### src/rtl/controller_data_ram_mover.sv
// controller_data_ram_mover
//   Avalon-MM master on port s2 of the 2048x32 controller data RAM. It moves
//   blocks between the RAM and 32-bit Avalon-ST streams.
//   Read mode:  fetches consecutive words into a small return FIFO and streams
//               them out on src_* under backpressure.
//   Write mode: stores words accepted on snk_* at consecutive addresses.
// Ports:
//   clk, reset_n                     clock, async active-low reset
//   cmd_valid/ready/write/address/length   command handshake (length 0..4095)
//   busy, done                       status; done is a one-cycle pulse
//   src_valid/ready/data             read-data stream (out)
//   snk_valid/ready/data             write-data stream (in)
//   ram_address/chipselect/write/byteenable/writedata/readdata/clken
//                                    RAM port 2; all outputs registered
module controller_data_ram_mover #(
    parameter int unsigned FIFO_DEPTH = 4
) (
    input  logic        clk,
    input  logic        reset_n,
    input  logic        cmd_valid,
    output logic        cmd_ready,
    input  logic        cmd_write,
    input  logic [10:0] cmd_address,
    input  logic [11:0] cmd_length,
    output logic        busy,
    output logic        done,
    output logic        src_valid,
    input  logic        src_ready,
    output logic [31:0] src_data,
    input  logic        snk_valid,
    output logic        snk_ready,
    input  logic [31:0] snk_data,
    output logic [10:0] ram_address,
    output logic        ram_chipselect,
    output logic        ram_write,
    output logic [3:0]  ram_byteenable,
    output logic [31:0] ram_writedata,
    input  logic [31:0] ram_readdata,
    output logic        ram_clken
);
    localparam int unsigned PtrW = (FIFO_DEPTH > 1) ? $clog2(FIFO_DEPTH) : 1;
    localparam int unsigned CntW = $clog2(FIFO_DEPTH + 3) + 1;
    localparam logic [PtrW-1:0] PtrLast = PtrW'(FIFO_DEPTH - 1);
    localparam logic [CntW-1:0] DepthC  = CntW'(FIFO_DEPTH);

    typedef enum logic [2:0] {StIdle, StRead, StWrite, StDrain, StDone} state_e;

    state_e         state_q, state_d;
    logic [10:0]    addr_q;
    logic [11:0]    remain_q;          // accesses still to issue
    logic           rd1_q, rd2_q;      // read on the RAM bus / read data returning now
    logic [10:0]    ram_address_q;
    logic           ram_chipselect_q;
    logic           ram_write_q;
    logic [31:0]    ram_writedata_q;

    logic [31:0]    fifo_mem [FIFO_DEPTH];
    logic [PtrW-1:0] wr_ptr_q, rd_ptr_q;
    logic [CntW-1:0] count_q;

    logic           push, pop, issue_rd, wr_hs;
    logic [CntW-1:0] in_flight;

    assign push      = rd2_q;
    assign pop       = (count_q != '0) && src_ready;
    // Words already buffered plus reads still in the RAM pipeline; a new read is
    // only issued when its return slot is guaranteed.
    assign in_flight = count_q + CntW'(rd1_q) + CntW'(rd2_q);

    always_comb begin
        state_d   = state_q;
        cmd_ready = 1'b0;
        busy      = 1'b1;
        done      = 1'b0;
        snk_ready = 1'b0;
        issue_rd  = 1'b0;
        wr_hs     = 1'b0;
        unique case (state_q)
            StIdle: begin
                cmd_ready = 1'b1;
                busy      = 1'b0;
                if (cmd_valid) begin
                    if (cmd_length == '0) state_d = StDone;
                    else if (cmd_write)   state_d = StWrite;
                    else                  state_d = StRead;
                end
            end
            StRead: begin
                issue_rd = (remain_q != '0) && ((in_flight - CntW'(pop)) < DepthC);
                if (issue_rd && (remain_q == 12'd1)) state_d = StDrain;
            end
            StDrain: begin
                if (!rd1_q && !rd2_q && (count_q == CntW'(pop))) state_d = StDone;
            end
            StWrite: begin
                snk_ready = (remain_q != '0);
                wr_hs     = snk_ready && snk_valid;
                // remain_q reaches 0 in the cycle the last write is on the bus
                if (remain_q == '0) state_d = StDone;
            end
            StDone: begin
                done    = 1'b1;
                state_d = StIdle;
            end
            default: state_d = StIdle;
        endcase
    end

    always_ff @(posedge clk or negedge reset_n) begin
        if (!reset_n) begin
            state_q          <= StIdle;
            addr_q           <= '0;
            remain_q         <= '0;
            rd1_q            <= 1'b0;
            rd2_q            <= 1'b0;
            ram_address_q    <= '0;
            ram_chipselect_q <= 1'b0;
            ram_write_q      <= 1'b0;
            ram_writedata_q  <= '0;
        end else begin
            state_q          <= state_d;
            rd1_q            <= issue_rd;
            rd2_q            <= rd1_q;
            ram_chipselect_q <= issue_rd || wr_hs;
            ram_write_q      <= wr_hs;
            if (state_q == StIdle && cmd_valid) begin
                addr_q   <= cmd_address;
                remain_q <= cmd_length;
            end else if (issue_rd || wr_hs) begin
                ram_address_q <= addr_q;
                addr_q        <= addr_q + 11'd1;   // wraps 0x7FF -> 0x000
                remain_q      <= remain_q - 12'd1;
            end
            if (wr_hs) ram_writedata_q <= snk_data;
        end
    end

    // Read-return FIFO
    always_ff @(posedge clk or negedge reset_n) begin
        if (!reset_n) begin
            wr_ptr_q <= '0;
            rd_ptr_q <= '0;
            count_q  <= '0;
        end else begin
            if (push) wr_ptr_q <= (wr_ptr_q == PtrLast) ? '0 : wr_ptr_q + PtrW'(1);
            if (pop)  rd_ptr_q <= (rd_ptr_q == PtrLast) ? '0 : rd_ptr_q + PtrW'(1);
            if (push && !pop)      count_q <= count_q + CntW'(1);
            else if (pop && !push) count_q <= count_q - CntW'(1);
        end
    end

    always_ff @(posedge clk) begin
        if (push) fifo_mem[wr_ptr_q] <= ram_readdata;
    end

    assign src_valid      = (count_q != '0);
    assign src_data       = src_valid ? fifo_mem[rd_ptr_q] : '0;
    assign ram_address    = ram_address_q;
    assign ram_chipselect = ram_chipselect_q;
    assign ram_write      = ram_write_q;
    assign ram_writedata  = ram_writedata_q;
    assign ram_byteenable = 4'hF;
    assign ram_clken      = 1'b1;

endmodule
### config.mk
export PLATFORM = asap7
export DESIGN_NAME = controller_data_ram_mover
export DESIGN_NICKNAME = d
export VERILOG_FILES = /design/src/rtl/controller_data_ram_mover.sv
export SDC_FILE = /design/constraint.sdc
export NUM_CORES = 1
export LEC_CHECK = 0
export BUFFER_PORTS_ARGS = -buffer_cell BUFx4_ASAP7_75t_R
export CAP_MARGIN = 10
export CORE_MARGIN = 1
export CORE_UTILIZATION = 58
export CORNER = BC
export CTS_CLUSTER_DIAMETER = 40
export DETAILED_ROUTE_END_ITERATION = 8
export GPL_TIMING_DRIVEN = 0
export HOLD_SLACK_MARGIN = 8.0
export PLACE_DENSITY = 0.86
export SLEW_MARGIN = 10
export SYNTH_ARGS = -nofsm -noshare
export SYNTH_HDL_FRONTEND = slang
export SYNTH_SLANG_ARGS = --single-unit
### constraint.sdc
# times in ps, capacitances in fF
create_clock -name clk -period 370 [get_ports clk]
set_clock_uncertainty 15 [all_clocks]
set_input_delay 37 -clock clk [delete_from_list [all_inputs] [get_ports clk]]
set_output_delay 37 -clock clk [all_outputs]
set_load 2 [all_outputs]
### asap7_excerpts/config.mk
# From asap7/config.mk (excerpt)
# A value set with ?= is a default, which the design's own settings replace.
export DONT_USE_CELLS          = *x1p*_ASAP7* *xp*_ASAP7*
export DONT_USE_CELLS          += SDF* ICG*
export MIN_ROUTING_LAYER       ?= M2
export MIN_CLK_ROUTING_LAYER   ?= M4
export MAX_ROUTING_LAYER       ?= M7
### asap7_excerpts/tech.lef
# From asap7/lef/asap7_tech_1x_201209.lef (excerpt)
LAYER M2
  TYPE ROUTING ;
  DIRECTION HORIZONTAL ;
  WIDTH 0.018 ;
  PITCH 0.045 0.036 ;
END M2
LAYER M3
  TYPE ROUTING ;
  DIRECTION VERTICAL ;
  PITCH 0.036 ;
  WIDTH 0.018 ;
END M3
LAYER M4
  TYPE ROUTING ;
  DIRECTION HORIZONTAL ;
  PITCH 0.048 ;
  WIDTH 0.024 ;
END M4
LAYER M5
  TYPE ROUTING ;
  DIRECTION VERTICAL ;
  PITCH 0.048 ;
  WIDTH 0.024 ;
END M5
LAYER M6
  TYPE ROUTING ;
  DIRECTION HORIZONTAL ;
  PITCH 0.064 ;
  WIDTH 0.032 ;
END M6
LAYER M7
  TYPE ROUTING ;
  DIRECTION VERTICAL ;
  PITCH 0.064 ;
  WIDTH 0.032 ;
  TYPE ROUTING ;
  DIRECTION VERTICAL ;
END M7
# From asap7/lef/asap7sc7p5t_28_R_1x_220121a.lef (excerpt)
SITE asap7sc7p5t
  CLASS CORE ;
  SIZE 0.054 BY 0.270 ;
END asap7sc7p5t
### asap7_excerpts/setRC.tcl
# From asap7/setRC.tcl (excerpt)
# kohm/um and fF/um, for estimates until the routed wires are extracted.
set_layer_rc -layer M2 -resistance 4.62311E-02 -capacitance 1.84542E-01
set_layer_rc -layer M3 -resistance 3.63251E-02 -capacitance 1.53955E-01
set_layer_rc -layer M4 -resistance 2.03083E-02 -capacitance 1.89434E-01
set_layer_rc -layer M5 -resistance 1.93005E-02 -capacitance 1.71593E-01
set_layer_rc -layer M6 -resistance 1.18619E-02 -capacitance 1.76146E-01
set_layer_rc -layer M7 -resistance 1.25311E-02 -capacitance 1.47030E-01
set_wire_rc -signal -resistance 3.23151E-02 -capacitance 1.73323E-01
set_wire_rc -clock -resistance 5.13971E-02 -capacitance 1.44549E-01
### asap7_excerpts/cells.lib
/* Excerpt of the cell library that the flow read, with its values unchanged. It holds, for a
   selection of cell families, the type with the most instances after synthesis of run 1. It also
   covers part of the worst setup path after layout of run 1. Some of that path's arcs have their
   delay table, with only the index points near the path's slews and loads. Units and nominal
   conditions, the same in each file, are given once. Everything else is left out. */
/* asap7/lib/NLDM/asap7sc7p5t_AO_RVT_FF_nldm_211120.lib.gz */
library (asap7sc7p5t_AO_RVT_FF_nldm_211120) {
  delay_model : table_lookup;
  capacitive_load_unit (1,ff);
  leakage_power_unit : "1pW";
  time_unit : "1ps";
  voltage_unit : "1V";
  nom_temperature : 0;
  nom_voltage : 0.77;
  operating_conditions (PVT_0P77V_0C) {
    process : 1;
    temperature : 0;
    voltage : 0.77;
  }
  lu_table_template (delay_template_7x7_x1) {
    variable_1 : input_net_transition;
    variable_2 : total_output_net_capacitance;
  }
  cell (AO21x1_ASAP7_75t_R) {
    area : 0.08748;
    leakage_power () {
      value : 82.0151;
    }
    pin (Y) {
      direction : output;
      function : "(A1 * A2) + (B)";
    }
    pin (A1) {
      direction : input;
      capacitance : 0.620008;
    }
    pin (A2) {
      direction : input;
      capacitance : 0.634173;
    }
    pin (B) {
      direction : input;
      capacitance : 0.634463;
    }
  }
  cell (AOI21x1_ASAP7_75t_R) {
    area : 0.11664;
    pin (Y) {
      direction : output;
      function : "(!A1 * !B) + (!A2 * !B)";
      timing () {
        related_pin : "A2";
        timing_sense : negative_unate;
        timing_type : combinational;
        cell_fall (delay_template_7x7_x1) {
          index_1 ("10, 20, 40");
          index_2 ("5.76, 11.52");
          values ( \
            "17.2284, 28.7081", \
            "19.2672, 30.7599", \
            "22.8223, 34.6304" \
          );
        }
      }
    }
    pin (A1) {
      direction : input;
      capacitance : 1.23979;
    }
    pin (A2) {
      direction : input;
      capacitance : 1.08977;
    }
    pin (B) {
      direction : input;
      capacitance : 1.24162;
    }
  }
}
/* asap7/lib/NLDM/asap7sc7p5t_INVBUF_RVT_FF_nldm_220122.lib.gz */
library (asap7sc7p5t_INVBUF_RVT_FF_nldm_211120) {
  lu_table_template (delay_template_7x7_x1) {
    variable_1 : input_net_transition;
    variable_2 : total_output_net_capacitance;
  }
  cell (BUFx2_ASAP7_75t_R) {
    area : 0.0729;
    pin (Y) {
      direction : output;
      function : "A";
      timing () {
        related_pin : "A";
        timing_sense : positive_unate;
        timing_type : combinational;
        cell_fall (delay_template_7x7_x1) {
          index_1 ("20, 40, 80");
          index_2 ("5.76, 11.52");
          values ( \
            "24.1683, 31.066", \
            "29.1814, 36.1697", \
            "36.0939, 43.2757" \
          );
        }
      }
    }
    pin (A) {
      direction : input;
      capacitance : 0.577042;
    }
  }
  cell (BUFx4_ASAP7_75t_R) {
    area : 0.10206;
    pin (Y) {
      direction : output;
      function : "A";
      timing () {
        related_pin : "A";
        timing_sense : positive_unate;
        timing_type : combinational;
        cell_fall (delay_template_7x7_x1) {
          index_1 ("10, 20, 40");
          index_2 ("2.88, 5.76");
          values ( \
            "20.4529, 23.065", \
            "23.9217, 26.5185", \
            "30.1347, 32.7855" \
          );
        }
      }
    }
    pin (A) {
      direction : input;
      capacitance : 0.581966;
    }
  }
  cell (INVx1_ASAP7_75t_R) {
    area : 0.04374;
    leakage_power () {
      value : 32.6162;
    }
    pin (Y) {
      direction : output;
      function : "!A";
    }
    pin (A) {
      direction : input;
      capacitance : 0.683716;
    }
  }
}
/* asap7/lib/NLDM/asap7sc7p5t_SIMPLE_RVT_FF_nldm_211120.lib.gz */
library (asap7sc7p5t_SIMPLE_RVT_FF_nldm_250407) {
  lu_table_template (delay_template_7x7) {
    variable_1 : input_net_transition;
    variable_2 : total_output_net_capacitance;
  }
  cell (AND4x1_ASAP7_75t_R) {
    area : 0.10206;
    pin (Y) {
      direction : output;
      function : "(A * B * C * D)";
      timing () {
        related_pin : "D";
        timing_sense : positive_unate;
        timing_type : combinational;
        cell_rise (delay_template_7x7) {
          index_1 ("5, 10, 20");
          index_2 ("2.88, 5.76");
          values ( \
            "29.2699, 37.665", \
            "29.858, 38.2563", \
            "30.894, 39.2961" \
          );
        }
      }
    }
    pin (A) {
      direction : input;
      capacitance : 0.65759;
    }
    pin (B) {
      direction : input;
      capacitance : 0.613859;
    }
    pin (C) {
      direction : input;
      capacitance : 0.612111;
    }
    pin (D) {
      direction : input;
      capacitance : 0.630056;
    }
  }
  cell (NOR2x1_ASAP7_75t_R) {
    area : 0.08748;
    cell_leakage_power : 45.8729;
    leakage_power () {
      value : 45.8729;
    }
    pin (Y) {
      direction : output;
      function : "(!A * !B)";
    }
    pin (A) {
      direction : input;
      capacitance : 1.08944;
    }
    pin (B) {
      direction : input;
      capacitance : 1.10419;
    }
  }
}
/* asap7/lib/NLDM/asap7sc7p5t_SEQ_RVT_FF_nldm_220123.lib */
library (asap7sc7p5t_SEQ_RVT_FF_nldm_220123) {
  lu_table_template (delay_template_7x7) {
    variable_1 : input_net_transition;
    variable_2 : total_output_net_capacitance;
  }
  cell (DFFASRHQNx1_ASAP7_75t_R) {
    area : 0.37908;
    pin (QN) {
      direction : output;
      function : "IQN";
      timing () {
        related_pin : "CLK";
        timing_sense : non_unate;
        timing_type : rising_edge;
        cell_rise (delay_template_7x7) {
          index_1 ("10, 20");
          index_2 ("5.76, 11.52");
          values ( \
            "57.5094, 74.0094", \
            "60.2201, 76.7139" \
          );
        }
      }
    }
    pin (CLK) {
      direction : input;
      capacitance : 0.503152;
    }
    pin (D) {
      direction : input;
      capacitance : 0.623429;
    }
    pin (RESETN) {
      direction : input;
      capacitance : 0.802909;
    }
    pin (SETN) {
      direction : input;
      capacitance : 1.16446;
    }
    ff (IQN,IQNN) {
      clear : "!SETN";
      clocked_on : "CLK";
      next_state : "!D";
      preset : "!RESETN";
    }
  }
  cell (DFFHQNx1_ASAP7_75t_R) {
    area : 0.2916;
    leakage_power () {
      value : 150.698;
    }
    pin (QN) {
      direction : output;
      function : "IQN";
    }
    pin (CLK) {
      direction : input;
      capacitance : 0.52201;
    }
    pin (D) {
      direction : input;
      capacitance : 0.62135;
    }
    ff (IQN,IQNN) {
      clocked_on : "CLK";
      next_state : "!D";
    }
  }
}
# Word level (Yosys, flattened, before mapping)
# Memory sizes are Yosys's and may differ from the RTL's.
# Cells that the tools add are included.
[op_classes] n_addsub=9 order_cmp=1 n_eq_ne=12 n_mux=24 n_bitwise=1 n_reduce_logical=22
[op_table] operator="$mux W32" count=1
[op_table] operator="$logic_not A12 Y1" count=2
[op_table] operator="$mux W12" count=2
[op_table] operator="$mux W11" count=2
[op_table] operator="$mux W3" count=5
[op_table] operator="$eq A12 B1 Y1 const B" count=1
[op_table] operator="$pmux W3 S4" count=1
[op_table] operator="$reduce_bool A12 Y1" count=1
[op_table] operator="$sub A12 B1 Y12 const B" count=1
[op_table] operator="$add A11 B1 Y11 const B" count=1
[op_table] operator="$logic_and A1 B1 Y1" count=9
[op_table] operator="$add A4 B1 Y4" count=2
[op_table] operator="$mux W1" count=8
[op_table] operator="$mux W4" count=2
[op_table] operator="$ne A2 B2 Y1 const B" count=4
[op_table] operator="$eq A3 B2 Y1 const B" count=2
[op_table] operator="$mux W2" count=3
[op_table] operator="$add A2 B1 Y2 const B" count=2
[op_table] operator="$add A4 B1 Y4 const B" count=1
[op_table] operator="$eq A2 B2 Y1 const B" count=2
[op_table] operator="$eq A4 B1 Y1" count=1
[op_table] operator="$lt A4 B3 Y1 const B" count=1
[op_table] operator="$reduce_and A4 Y1" count=1
[op_table] operator="$reduce_bool A2 Y1" count=2
[op_table] operator="other kinds (10)" count=12
[word_totals] ff_bits=81 ramBits=128 in_bits=93 output_inout_bits=87 word_cells=82 memories=1
[mem_list] memory="fifo_mem" words=4 word_bits=32 read_ports=1 rd_ports_with_merged_regs=0 write_ports=1 line="57" rtl="logic [31:0] fifo_mem [FIFO_DEPTH];"

# Logic depth before layout (Yosys ltp)
# Gate-level depths: netlist of run 1.
[logic_depth] depth_word=9 mapped_depth=10 depth_no_buf=9

# Worst setup path after synthesis of run 1
# Ideal clock, no wire load.
[synth_path] path_type="register -> register" start="register remain_q[8]" end="register addr_q[1]" setup_ps=14.8 arrival_ps=242.1 t_required_ps=340.2 path_slack_ps=98.2 stages_incl_launch_ff=9 path_buffers=2 synth_period_minus_slack_ps=271.8 path_cell_list="DFFASRHQNx1 AND3x1 AND4x1 AOI21x1 NAND2x2 OA31x2 BUFx3 BUFx3 OA211x2"
[synth_between] elab_chain_len=5 elab_cells_between_ends=7 classes_between="mux (2); reduce/logical (5)"
[synth_lines] element="start, declared" line="50" rtl="logic [11:0] remain_q;"
[synth_lines] element="start signal, assigned" line="128" rtl="remain_q <= cmd_length;"
[synth_lines] element="start signal, assigned" line="132" rtl="remain_q <= remain_q - 12'd1;"
[synth_lines] element="$reduce_bool A12 Y1 (*)" line="89, 96"
[synth_lines] element="$logic_and A1 B1 Y1 (on tied branches)" line="89, 97"
[synth_lines] element="$mux W1" line="78" rtl="unique case (state_q)"
[synth_lines] element="$logic_or A1 B1 Y1 (*)" line="129" rtl="end else if (issue_rd || wr_hs) begin"
[synth_lines] element="$reduce_bool A2 Y1 (no source line) (*)"
[synth_lines] element="end signal, assigned" line="127" rtl="addr_q <= cmd_address;"
[synth_lines] element="end signal, assigned" line="131" rtl="addr_q <= addr_q + 11'd1;"
[synth_lines] element="end, declared" line="49" rtl="logic [10:0] addr_q;"
# Mark *: on every way between the ends. The rest lies on a longest branch, timed or not.
# A chain may end at the register's enable or synchronous reset.

# Worst setup path in the final report of run 1
[layout_path] start="register remain_q[8]" end="output port snk_ready"
[layout_between] elab_chain_len=2
[layout_lines] element="$reduce_bool A12 Y1" line="96" rtl="snk_ready = (remain_q != '0);"
[layout_lines] element="$mux W1" line="78"
[layout_lines] element="end, declared" line="31" rtl="output logic snk_ready,"
# Every way passes these cells.

# Cells and area after synthesis of run 1, for the excerpt's cell types
[synth_cell_usage] cell_type="AO21x1" count=169 area_um2=14.784
[synth_cell_usage] cell_type="INVx1" count=151 area_um2=6.605
[synth_cell_usage] cell_type="NOR2x1" count=138 area_um2=12.072
[synth_cell_usage] cell_type="DFFHQNx1" count=128 area_um2=37.325
[synth_cell_usage] cell_type="DFFASRHQNx1" count=81 area_um2=30.705
[synth_cell_usage] cell_type="BUFx2" count=80 area_um2=5.832
[synth_cell_usage] cell_type="AOI21x1" count=7 area_um2=0.816
[synth_cell_usage] cell_type="AND4x1" count=5 area_um2=0.510
[synth_cell_usage] cell_type="other types (26)" count=392 area_um2=41.451
[synth_cell_usage] cell_type="all cells" count=1151 area_um2=150.101

# Cell delays on the worst setup path of the routed design of run 1
# With extracted wires. A load is pins plus wire; the timer also models wire resistance, so a delay can differ from the table's value at that load.
[layout_launch] path_type="register -> output" launch_clock_arrival_ps=72.5
[layout_arcs] cell_type="DFFASRHQNx1" pins="CLK->QN" edge_in_out="rise->rise" wire_delay_in_ps=0.0 input_transition_ps=13.3 output_load_fF=6.03 cell_delay_ps=58.9 t_out_ps=131.4
[layout_arcs] cell_type="AND3x1" pins="A->Y" edge_in_out="rise->rise" wire_delay_in_ps=0.7 input_transition_ps=46.3 output_load_fF=2.19 cell_delay_ps=28.9 t_out_ps=161.1
[layout_arcs] cell_type="AND4x1" pins="D->Y" edge_in_out="rise->rise" wire_delay_in_ps=0.3 input_transition_ps=18.6 output_load_fF=2.90 cell_delay_ps=30.7 t_out_ps=192.0
[layout_arcs] cell_type="AOI21x1" pins="A2->Y" edge_in_out="rise->fall" wire_delay_in_ps=0.3 input_transition_ps=24.0 output_load_fF=8.91 cell_delay_ps=25.5 t_out_ps=217.8
[layout_arcs] cell_type="BUFx2" pins="A->Y" edge_in_out="fall->fall" wire_delay_in_ps=0.5 input_transition_ps=46.9 output_load_fF=8.19 cell_delay_ps=33.0 t_out_ps=251.3
[layout_arcs] cell_type="BUFx4" pins="A->Y" edge_in_out="fall->fall" wire_delay_in_ps=0.9 input_transition_ps=25.6 output_load_fF=2.39 cell_delay_ps=25.1 t_out_ps=277.3
[layout_capture] arrival_ps=277.6 t_required_ps=318.0 path_slack_ps=40.4

==> reports/qor.txt, run 1 <==
RSZ-0062 raised after global routing = no
Tmin final = 329.6 ps
Crit path to = snk_ready
Crit. End Element = output pin
Crit path max fanout = 10
DR pass1 iterations = 4
Yosys Warn Count = 1
Sinks on Clock Net = 209
Critical path origin = remain_q[8]
Total CTS buffers = 25
Fin nets = 1909
WS Path Type = reg -> out
Placer Congestion = 0.5866
Clock slew at reported path FFs = 13 ps
Max Root-Sink Buffers = 3
Status = completed
Mapped Cells = 1151
Arrival @ worst endpoint = 278 ps
XOR/XNOR Fraction of Synth Area = 0.009616
Die width = 18.09 um
Slew of the pin with the lowest slew margin = 154.1 ps
Area share of fa/ha/maj cells after synthesis = 0.002720
Dpl hpwl = 2269 um
Drt wl/cell = 2.125 um
Slew Viols, Final = 0
# IOs = 180
Worst R2R Path Depth = 11
GRT overflow = 0
Vias in the first global route = 12220
Vias/cell = 6.901
Input/output buffers = 172
Routed length on M4 = 591 um
Post-synth cell types = 34
Share of the synthesized area in the top cell type = 0.2487
Clock Root Buffer = BUFx4
Share of cells above drive strength 1 = 0.4626
Top_reg_cell synth = DFFHQNx1
HP Class = in -> reg
Main combinational cell family by area after synthesis = compound AO/OA/AOI/OAI gates
Final WL = 4142 um
Worst Hold Launch = ram_readdata[1]
Yosys reg bits = 209
Row count = 59
Post-DRT Antenna Nets = 0
Final setup fails = 0
Initial core utilization = 0.5875
First-pass GRT wire length = 6048 um
CTS Hold Buffers Added = 316
R2R Path Start = remain_q[1]
Initial DRC count = 363
Hold path depth = 5
Die height = 18.09 um
Pwr Density = 24790 nW/um^2
Leak Pwr = 122.9 nW
Startpoint types = flip-flop
DR DRC count = 0
Ant diodes = 0
DP Worst Slack = 75.89 ps
Clock tree from TritonCTS = done
Global Route Usage Sum = 0.1408
Fin Setup TNS = 0 ps
Worst Path Required = 318 ps
Rel. slew slack = 0.5185
Length of routed M3 wiring = 2136 um
CTS H-tree lvls = 1
M2 WL = 1274 um
Post-Syn Area per Cell = 0.1304 sq um
Full die area = 327.1 sq um
Synth top area cells = DFFHQNx1 25%, DFFASRHQNx1 20%, AO21x1 9.8%
Seq/Total Area, Yosys = 0.4532
Final Worst Setup Slack = 40.38 ps
Total setup buffers inserted after CTS = 0
Final worst path period share = 0.8909
Largest vdd supply drop = 0.01211 V
CORE AREA = 255.5 sq um
Max-cap viol count = 0
Worst skew pair latency = 73 ps
Final Hold Fails = 0
Post-synthesis simple-gate area fraction = 0.2119
Maximum operating frequency = 3034 MHz
Synth Cell Area = 150.1 sq um
Endpoint of the worst register-to-register path = addr_q[6]
Area growth, synth to finish = 39.30%
Async S/R FF share, synth = 0.3876
Register-to-register setup slack = 53 ps
Cell taking the most area after synthesis = DFFHQNx1
Via count = 13450
Largest net degree at the start of global routing = 82
Compound-Gate Fraction of Synth Area = 0.2352
## metal layers
layer	track usage	share of wire
M6	0	0
M7	0.001042	0
M3	0.3104	0.52
M2	0.3126	0.31
M5	0.02628	0.034
M4	0.03384	0.14
## cell families (layout without fill, tap and decap cells)
kind of cell | after synthesis | in the layout
compound gates | 334 | 334
xor+xnor | 9 | 9
flops | 209 | 209
fa+ha+maj | 2 | 2
simple gates | 357 | 357
buf+inv | 239 | 834
other cells | 1 | 86
## Yosys cell counts (9+ instances only)
cell type and count:
DFFHQNx1 128, AND2x2 9, OR4x1 12, OA211x2 73, AO21x1 169, BUFx2 80
DFFASRHQNx1 81, AND3x1 67, NAND2x1 92, OR3x1 23, INVx1 151, NOR2x1 138
OA21x2 54, AO31x2 13
## registers in the layout (all words and copies together) (netlist names), 2 cells and up
register	cells
addr_q	11
count_q	4
fifo_mem	128
ram_address	11
ram_writedata	32
rd_ptr_q	2
remain_q	12
state_q	3
wr_ptr_q	2
## report_power, final
part           total, mW  internal, mW  switching, mW
Clock              0.745         0.432          0.314
Sequential          1.68          1.41          0.271
Combinational       2.76          1.55           1.21
Total               5.18          3.39           1.79
## cell usage in the layout, fill, tap and decap left out, drive strengths merged, types with 2 or more instances in the layout
cell type / n
BUF: 679
AO21: 169
INV: 155
NOR2: 138
DFFHQN: 128
NAND2: 93
TIEHI: 86
DFFASRHQN: 81
OA211: 73
AND3: 67
OA21: 54
OR3: 23
AO31: 13
OR4: 12
AND2: 9
XNOR2: 8
AOI21: 7
OAI21: 6
AND4: 5
AO221: 5
OR2: 4
AOI211: 3
OR5: 3
AO32: 2
FA: 2
## final cells by class
| cell class | instances | area [sq um] |
|---|---|---|
| repair buffers | 551 | 45.29 |
| plain buffers | 86 | 6.357 |
| clock buffers | 42 | 6.386 |
| well taps | 118 | 3.441 |
| fillers | 982 | 46.39 |
| inverters | 153 | 6.721 |
| multi-input cells | 702 | 68.95 |
| tie cells | 86 | 3.762 |
| flip-flops and latches | 209 | 68.03 |
| clock inverters | 2 | 0.1604 |
## through the flow
stage,instances,hold slack (ps),cell area [sq um],power [mW],utilization
after floorplan,1236,5.097,153.8,3.477,-
after global placement,1526,24.28,174.8,4.076,0.6842
after detailed placement,1526,24.56,174.8,4.103,0.6842
after CTS,1886,-23.54,204.5,5.048,0.8004
after global routing,1949,8.613,209.1,5.311,0.8184
final,1949,11.75,209.1,5.183,0.8184
## critical path, cell delays in order (launching register included)
cell and delay, ps:
DFFASRHQNx1 59, AND3x1 29, AND4x1 31, AOI21x1 26
BUFx2 33, BUFx4 25
## how the worst min path moves through the flow
stage	endpoint	slack [ps]
floorplan	addr_q[0]	5
global placement	ram_address[0]	24
detailed placement	ram_address[0]	25
CTS	ram_writedata[10]	-24
global route	addr_q[9]	9
finish	fifo_mem[2][1]	12
Note: power is estimated with default switching activity, not from simulation.
==> run 2, diff against run 1 <==
- CORE_UTILIZATION: 58 -> 59
- CTS_BUF_LIST: not set -> BUFx2_ASAP7_75t_R
- PLACE_DENSITY: 0.86 -> 0.88
==> reports/qor.txt, run 2 (same netlist as run 1, synthesis figures left out) <==
Status = completed
Leak Pwr = 118.5 nW (-3.6%)
# IOs = 180 (unchanged)
Total setup buffers inserted after CTS = 0 (unchanged)
Pwr Density = 23730 nW/um^2 (-4.3%)
Final Hold Fails = 0 (unchanged)
Worst hold-check slack = 12.43 ps (+0.6799 ps)
Clock Root Buffer = BUFx2
Final Core Density = 0.8223 (+0.003840)
RSZ-0062 raised after global routing = no
Drt wl/cell = 2.120 um (-0.24%)
Clock tree from TritonCTS = done
Largest net degree at the start of global routing = 82 (unchanged)
Final WL = 4096 um (-1.1%)
Register-to-register setup slack = 48 ps (-6 ps)
Max Root-Sink Buffers = 3 (unchanged)
Input/output buffers = 172 (unchanged)
Rel. slew slack = 0.4857 (-0.03283)
Routed length on M4 = 588 um (-0.51%)
Startpoint types = flip-flop
Dpl hpwl = 2320 um (+2.2%)
CORE AREA = 248.6 sq um (-2.7%)
Arrival @ worst endpoint = 276 ps (-2 ps)
Row count = 58 (-1.7%)
DR pass1 iterations = 4 (unchanged)
Maximum operating frequency = 3048 MHz (+0.48%)
First-pass GRT wire length = 6181 um (+2.2%)
Placer Congestion = 0.5816 (-0.85%)
Die height = 17.95 um (-0.76%)
Tmin final = 328.0 ps (-1.581 ps)
Area growth, synth to finish = 36.19%
HP Class = in -> reg
Die width = 17.95 um (-0.76%)
Post-DRT Antenna Nets = 0 (unchanged)
Crit. End Element = output pin
Final setup fails = 0 (unchanged)
Length of routed M3 wiring = 2118 um (-0.84%)
Vias/cell = 7.007 (+1.5%)
Final worst path period share = 0.8866 (-0.004272)
R2R Path Start = remain_q[1]
Hold path depth = 6 (+1)
Global Route Usage Sum = 0.1463 (+0.005563)
Initial core utilization = 0.6037 (+0.01623)
WS Path Type = reg -> out
Fin Setup TNS = 0 ps (unchanged)
Clock slew at reported path FFs = 20 ps (+6 ps)
Share of cells above drive strength 1 = 0.4570 (-0.005540)
Largest vdd supply drop = 0.01025 V (-15%)
Max FFs per register = 128 (unchanged)
Most frequent cells in the layout = 476 x BUFx2, 172 x BUFx4, 169 x AO21x1
Placed insts = 1524 (-0.13%)
Crit path max fanout = 10 (unchanged)
Final Worst Setup Slack = 41.96 ps (+1.581 ps)
Fin nets = 1887 (-1.2%)
Full die area = 322.2 sq um (-1.5%)
CTS H-tree lvls = 2 (+1)
Final std cells w/o fill = 1932 (-0.87%)
Worst R2R Path Depth = 11 (unchanged)
Ant diodes = 0 (unchanged)
Worst skew pair latency = 69 ps (-5 ps)
Via count = 13540 (+0.65%)
Slew of the pin with the lowest slew margin = 164.6 ps (+10.51 ps)
Worst Hold Launch = cmd_length[3]
Filler instances = 959 (-2.3%)
Vias in the first global route = 12260 (+0.31%)
Worst Path Required = 318 ps (about the same)
Max-cap viol count = 0 (unchanged)
DR DRC count = 0 (unchanged)
Worst Hold End = remain_q[3]
GRT overflow = 0 (unchanged)
Total CTS buffers = 37 (+48%)
DP Worst Slack = 72.57 ps (-3.326 ps)
M2 WL = 1248 um (-2.0%)
Top reg by flops = fifo_mem
Initial DRC count = 388 (+6.9%)
Leading cell type in the layout, fill and taps excluded = BUFx2
Endpoint of the worst register-to-register path = addr_q[6]
Sinks on Clock Net = 209 (unchanged)
Slew Viols, Final = 0 (unchanged)
## run 2: cell type report
class	instances	area [sq um]	share of cell area
tap	116	3.383	0.01655
buffer	86	6.357	0.03110
clock buffer	52	3.791	0.01854
inverter	153	6.721	0.03288
multi-input combinational	702	68.95	0.3373
clock inverter	11	0.6269	0.003067
sequential	209	68.03	0.3328
tie	86	3.762	0.01840
timing repair buffer	517	42.81	0.2094
## run 2: per-stage QoR
| step | instance area [sq um] | total power, mW |
|---|---|---|
| 2_1_floorplan | 153.8 | 3.477 |
| 3_3_place_gp | 174.8 | 4.075 |
| 3_5_place_dp | 174.8 | 4.105 |
| 4_1_cts | 201.9 | 4.764 |
| 5_1_grt | 204.4 | 4.979 |
| 6_report | 204.4 | 4.850 |
## run 2: worst max-delay path by stage
stage,from,endpoint,slack (ps),cells after the start
final,remain_q[1],snk_ready,42,5
after global routing,remain_q[8],snk_ready,35,5
after CTS,remain_q[8],snk_ready,48,5
after detailed placement,remain_q[8],remain_q[4],73,8
after global placement,remain_q[8],addr_q[1],76,8
after floorplan,remain_q[8],addr_q[1],98,8
## run 2: critical path: stages, from the launching register on
cell,delay [ps]
DFFASRHQNx1,57
AND3x1,37
AND2x2,26
AOI21x1,27
BUFx2,32
BUFx4,25
## run 2: timing repair
item                       4_1_cts  5_1_grt
setup endpoints to repair        0        0
hold endpoints to repair       271       87
hold buffers                   310       35
## run 2: layer usage
layer	part of all wire	global-route usage
M5	0.035	0.03435
M4	0.14	0.03785
M6	0	0
M7	0	0
M3	0.52	0.3193
M2	0.30	0.3187
## run 2: power by group
part	switching, mW	internal [mW]	leakage [nW]
registers	0.270	1.40	30.0
clock network	0.321	0.192	2.60
logic	1.18	1.48	85.9
total	1.77	3.08	119
==> run 3, diff against run 2 <==
- CORE_UTILIZATION: 59 -> 53
- PLACE_DENSITY: 0.88 -> 0.83
- clock period: 370 -> 297 ps (I/O delays scaled with it)
==> reports/qor.txt, run 3 (same netlist as run 1, synthesis figures left out) <==
DP Area = 175.0 sq um (+0.13%)
Largest vdd supply drop = 0.01009 V (-1.6%)
Final Core Density = 0.7455 (-0.07674)
Max-cap viol count = 0 (unchanged)
Max Root-Sink Buffers = 3 (unchanged)
Vias/cell = 6.801 (-2.9%)
Die width = 18.83 um (+4.9%)
WS Path Type = reg -> out
# IOs = 180 (unchanged)
Clock Root Buffer = BUFx2
Sinks on Clock Net = 209 (unchanged)
Pwr Density = 29570 nW/um^2 (+25%)
Routed length on M4 = 567 um (-3.6%)
Top reg by flops = fifo_mem
Global Route Usage Sum = 0.1274 (-0.01891)
Leading cell type in the layout, fill and taps excluded = BUFx2
Dpl hpwl = 2300 um (-0.86%)
Ant diodes = 0 (unchanged)
Die height = 18.83 um (+4.9%)
Slew Viols, Final = 0 (unchanged)
Arrival @ worst endpoint = 247 ps (-29 ps)
Final Hold Fails = 0 (unchanged)
Input/output buffers = 172 (unchanged)
Total CTS buffers = 37 (unchanged)
Tmin final = 291.5 ps
Placed insts = 1532 (+0.52%)
Most frequent cells in the layout = 518 x BUFx2, 172 x BUFx4, 169 x AO21x1
Worst skew pair latency = 69 ps (about the same)
Filler instances = 1162 (+21%)
First-pass GRT wire length = 6032 um (-2.4%)
Max FFs per register = 128 (unchanged)
DR pass1 iterations = 4 (unchanged)
DR DRC count = 0 (unchanged)
M2 WL = 1297 um (+3.9%)
HP Class = in -> reg
Placer Congestion = 0.5656 (-2.8%)
Final WL = 4039 um (-1.4%)
Row count = 62 (+6.9%)
Hold path depth = 6 (unchanged)
Post-DRT Antenna Nets = 0 (unchanged)
Worst R2R Path Depth = 10 (-1)
Final std cells w/o fill = 1997 (+3.4%)
Fin nets = 1950 (+3.3%)
Clock slew at reported path FFs = 20 ps (about the same)
Final instance area = 209.6 sq um (+2.5%)
Crit path max fanout = 10 (unchanged)
Initial core utilization = 0.5339 (-0.06983)
Startpoint types = flip-flop
Final setup fails = 0 (unchanged)
Largest net degree at the start of global routing = 82 (unchanged)
Vias in the first global route = 12240 (-0.17%)
Maximum operating frequency = 3431 MHz
Full die area = 354.5 sq um (+10%)
Area growth, synth to finish = 39.63%
Rel. slew slack = 0.3499 (-0.1358)
CTS H-tree lvls = 2 (unchanged)
Multi-input gate area = 69.11 sq um (+0.23%)
Reg area = 68.03 sq um (unchanged)
Worst Path Required = 252 ps (-66 ps)
Initial DRC count = 293 (-24%)
Leak Pwr = 122.2 nW (+3.1%)
Share of cells above drive strength 1 = 0.4778 (+0.02079)
CORE AREA = 281.1 sq um (+13%)
Final worst path period share = 0.9814
Drt wl/cell = 2.023 um (-4.6%)
Via count = 13580 (+0.32%)
Length of routed M3 wiring = 2042 um (-3.6%)
Clock tree from TritonCTS = done
Status = completed
GRT overflow = 0 (unchanged)
Crit. End Element = output pin
Slew of the pin with the lowest slew margin = 208.0 ps (+43.45 ps)
[run 3: worst max-delay path, stage by stage, from the launching register on]
cell         delay [ps]
DFFASRHQNx1          52
AND3x1               26
AND4x1               31
AOI21x1              17
BUFx3                24
BUFx4                23
[run 3: area by class of cell]
type	instances	share of cell area
Tie cell	86	0.01795
Multi-Input combinational cell	702	0.3297
Clock buffer	53	0.01843
Tap cell	124	0.01725
Inverter	153	0.03207
Buffer	86	0.03165
Timing Repair Buffer	580	0.2271
Clock inverter	4	0.001252
Sequential cell	209	0.3246
[run 3: routing by layer]
metal,share of wire,GRT usage,vias to the layer above
M1,-,-,5124
M2,0.32,0.2888,7131
M3,0.51,0.2671,1168
M4,0.14,0.03466,154
M5,0.031,0.02918,2
M6,0.00099,0,2
M7,0.00025,0,-
[run 3: path summary, 6_finish.rpt]
kind,from,to,slack (ps)
hold reg to reg,ram_address[0],ram_address[0],25
hold / removal,cmd_address[10],addr_q[10],14
setup reg to reg,count_q[0],ram_address[8],6
min in group asynchronous,reset_n,ram_address[10],20
setup / recovery,remain_q[8],snk_ready,6
max in group asynchronous,reset_n,ram_writedata[9],176
[run 3: stage by stage]
step | TNS [ps] | power, mW | hold slack (ps) | setup slack [ps]
3_5_place_dp | -0.3773 | 5.113 | 24.81 | -0.3091
5_1_grt | -0.2698 | 6.381 | 7.945 | -0.2698
2_1_floorplan | 0 | 4.332 | -2.204 | 25.16
4_1_cts | -49.28 | 5.995 | -27.85 | -3.544
6_report | 0 | 6.198 | 13.81 | 5.510
3_3_place_gp | 0 | 5.077 | 24.34 | 0.4843
[run 3: timing repair]
item | CTS | global route
pin swaps | 1 | 1
setup buffers | 3 | 10
setup endpoints to repair | 45 | 47
hold buffers | 319 | 76
hold endpoints to repair | 275 | 38
[run 3: where the power goes]
group / total (mW) / leakage (nW) / switching (mW) / internal [mW]
clock: 0.625 / 2.47 / 0.387 / 0.238
combinational: 3.50 / 89.8 / 1.51 / 1.99
sequential: 2.07 / 30.0 / 0.321 / 1.75
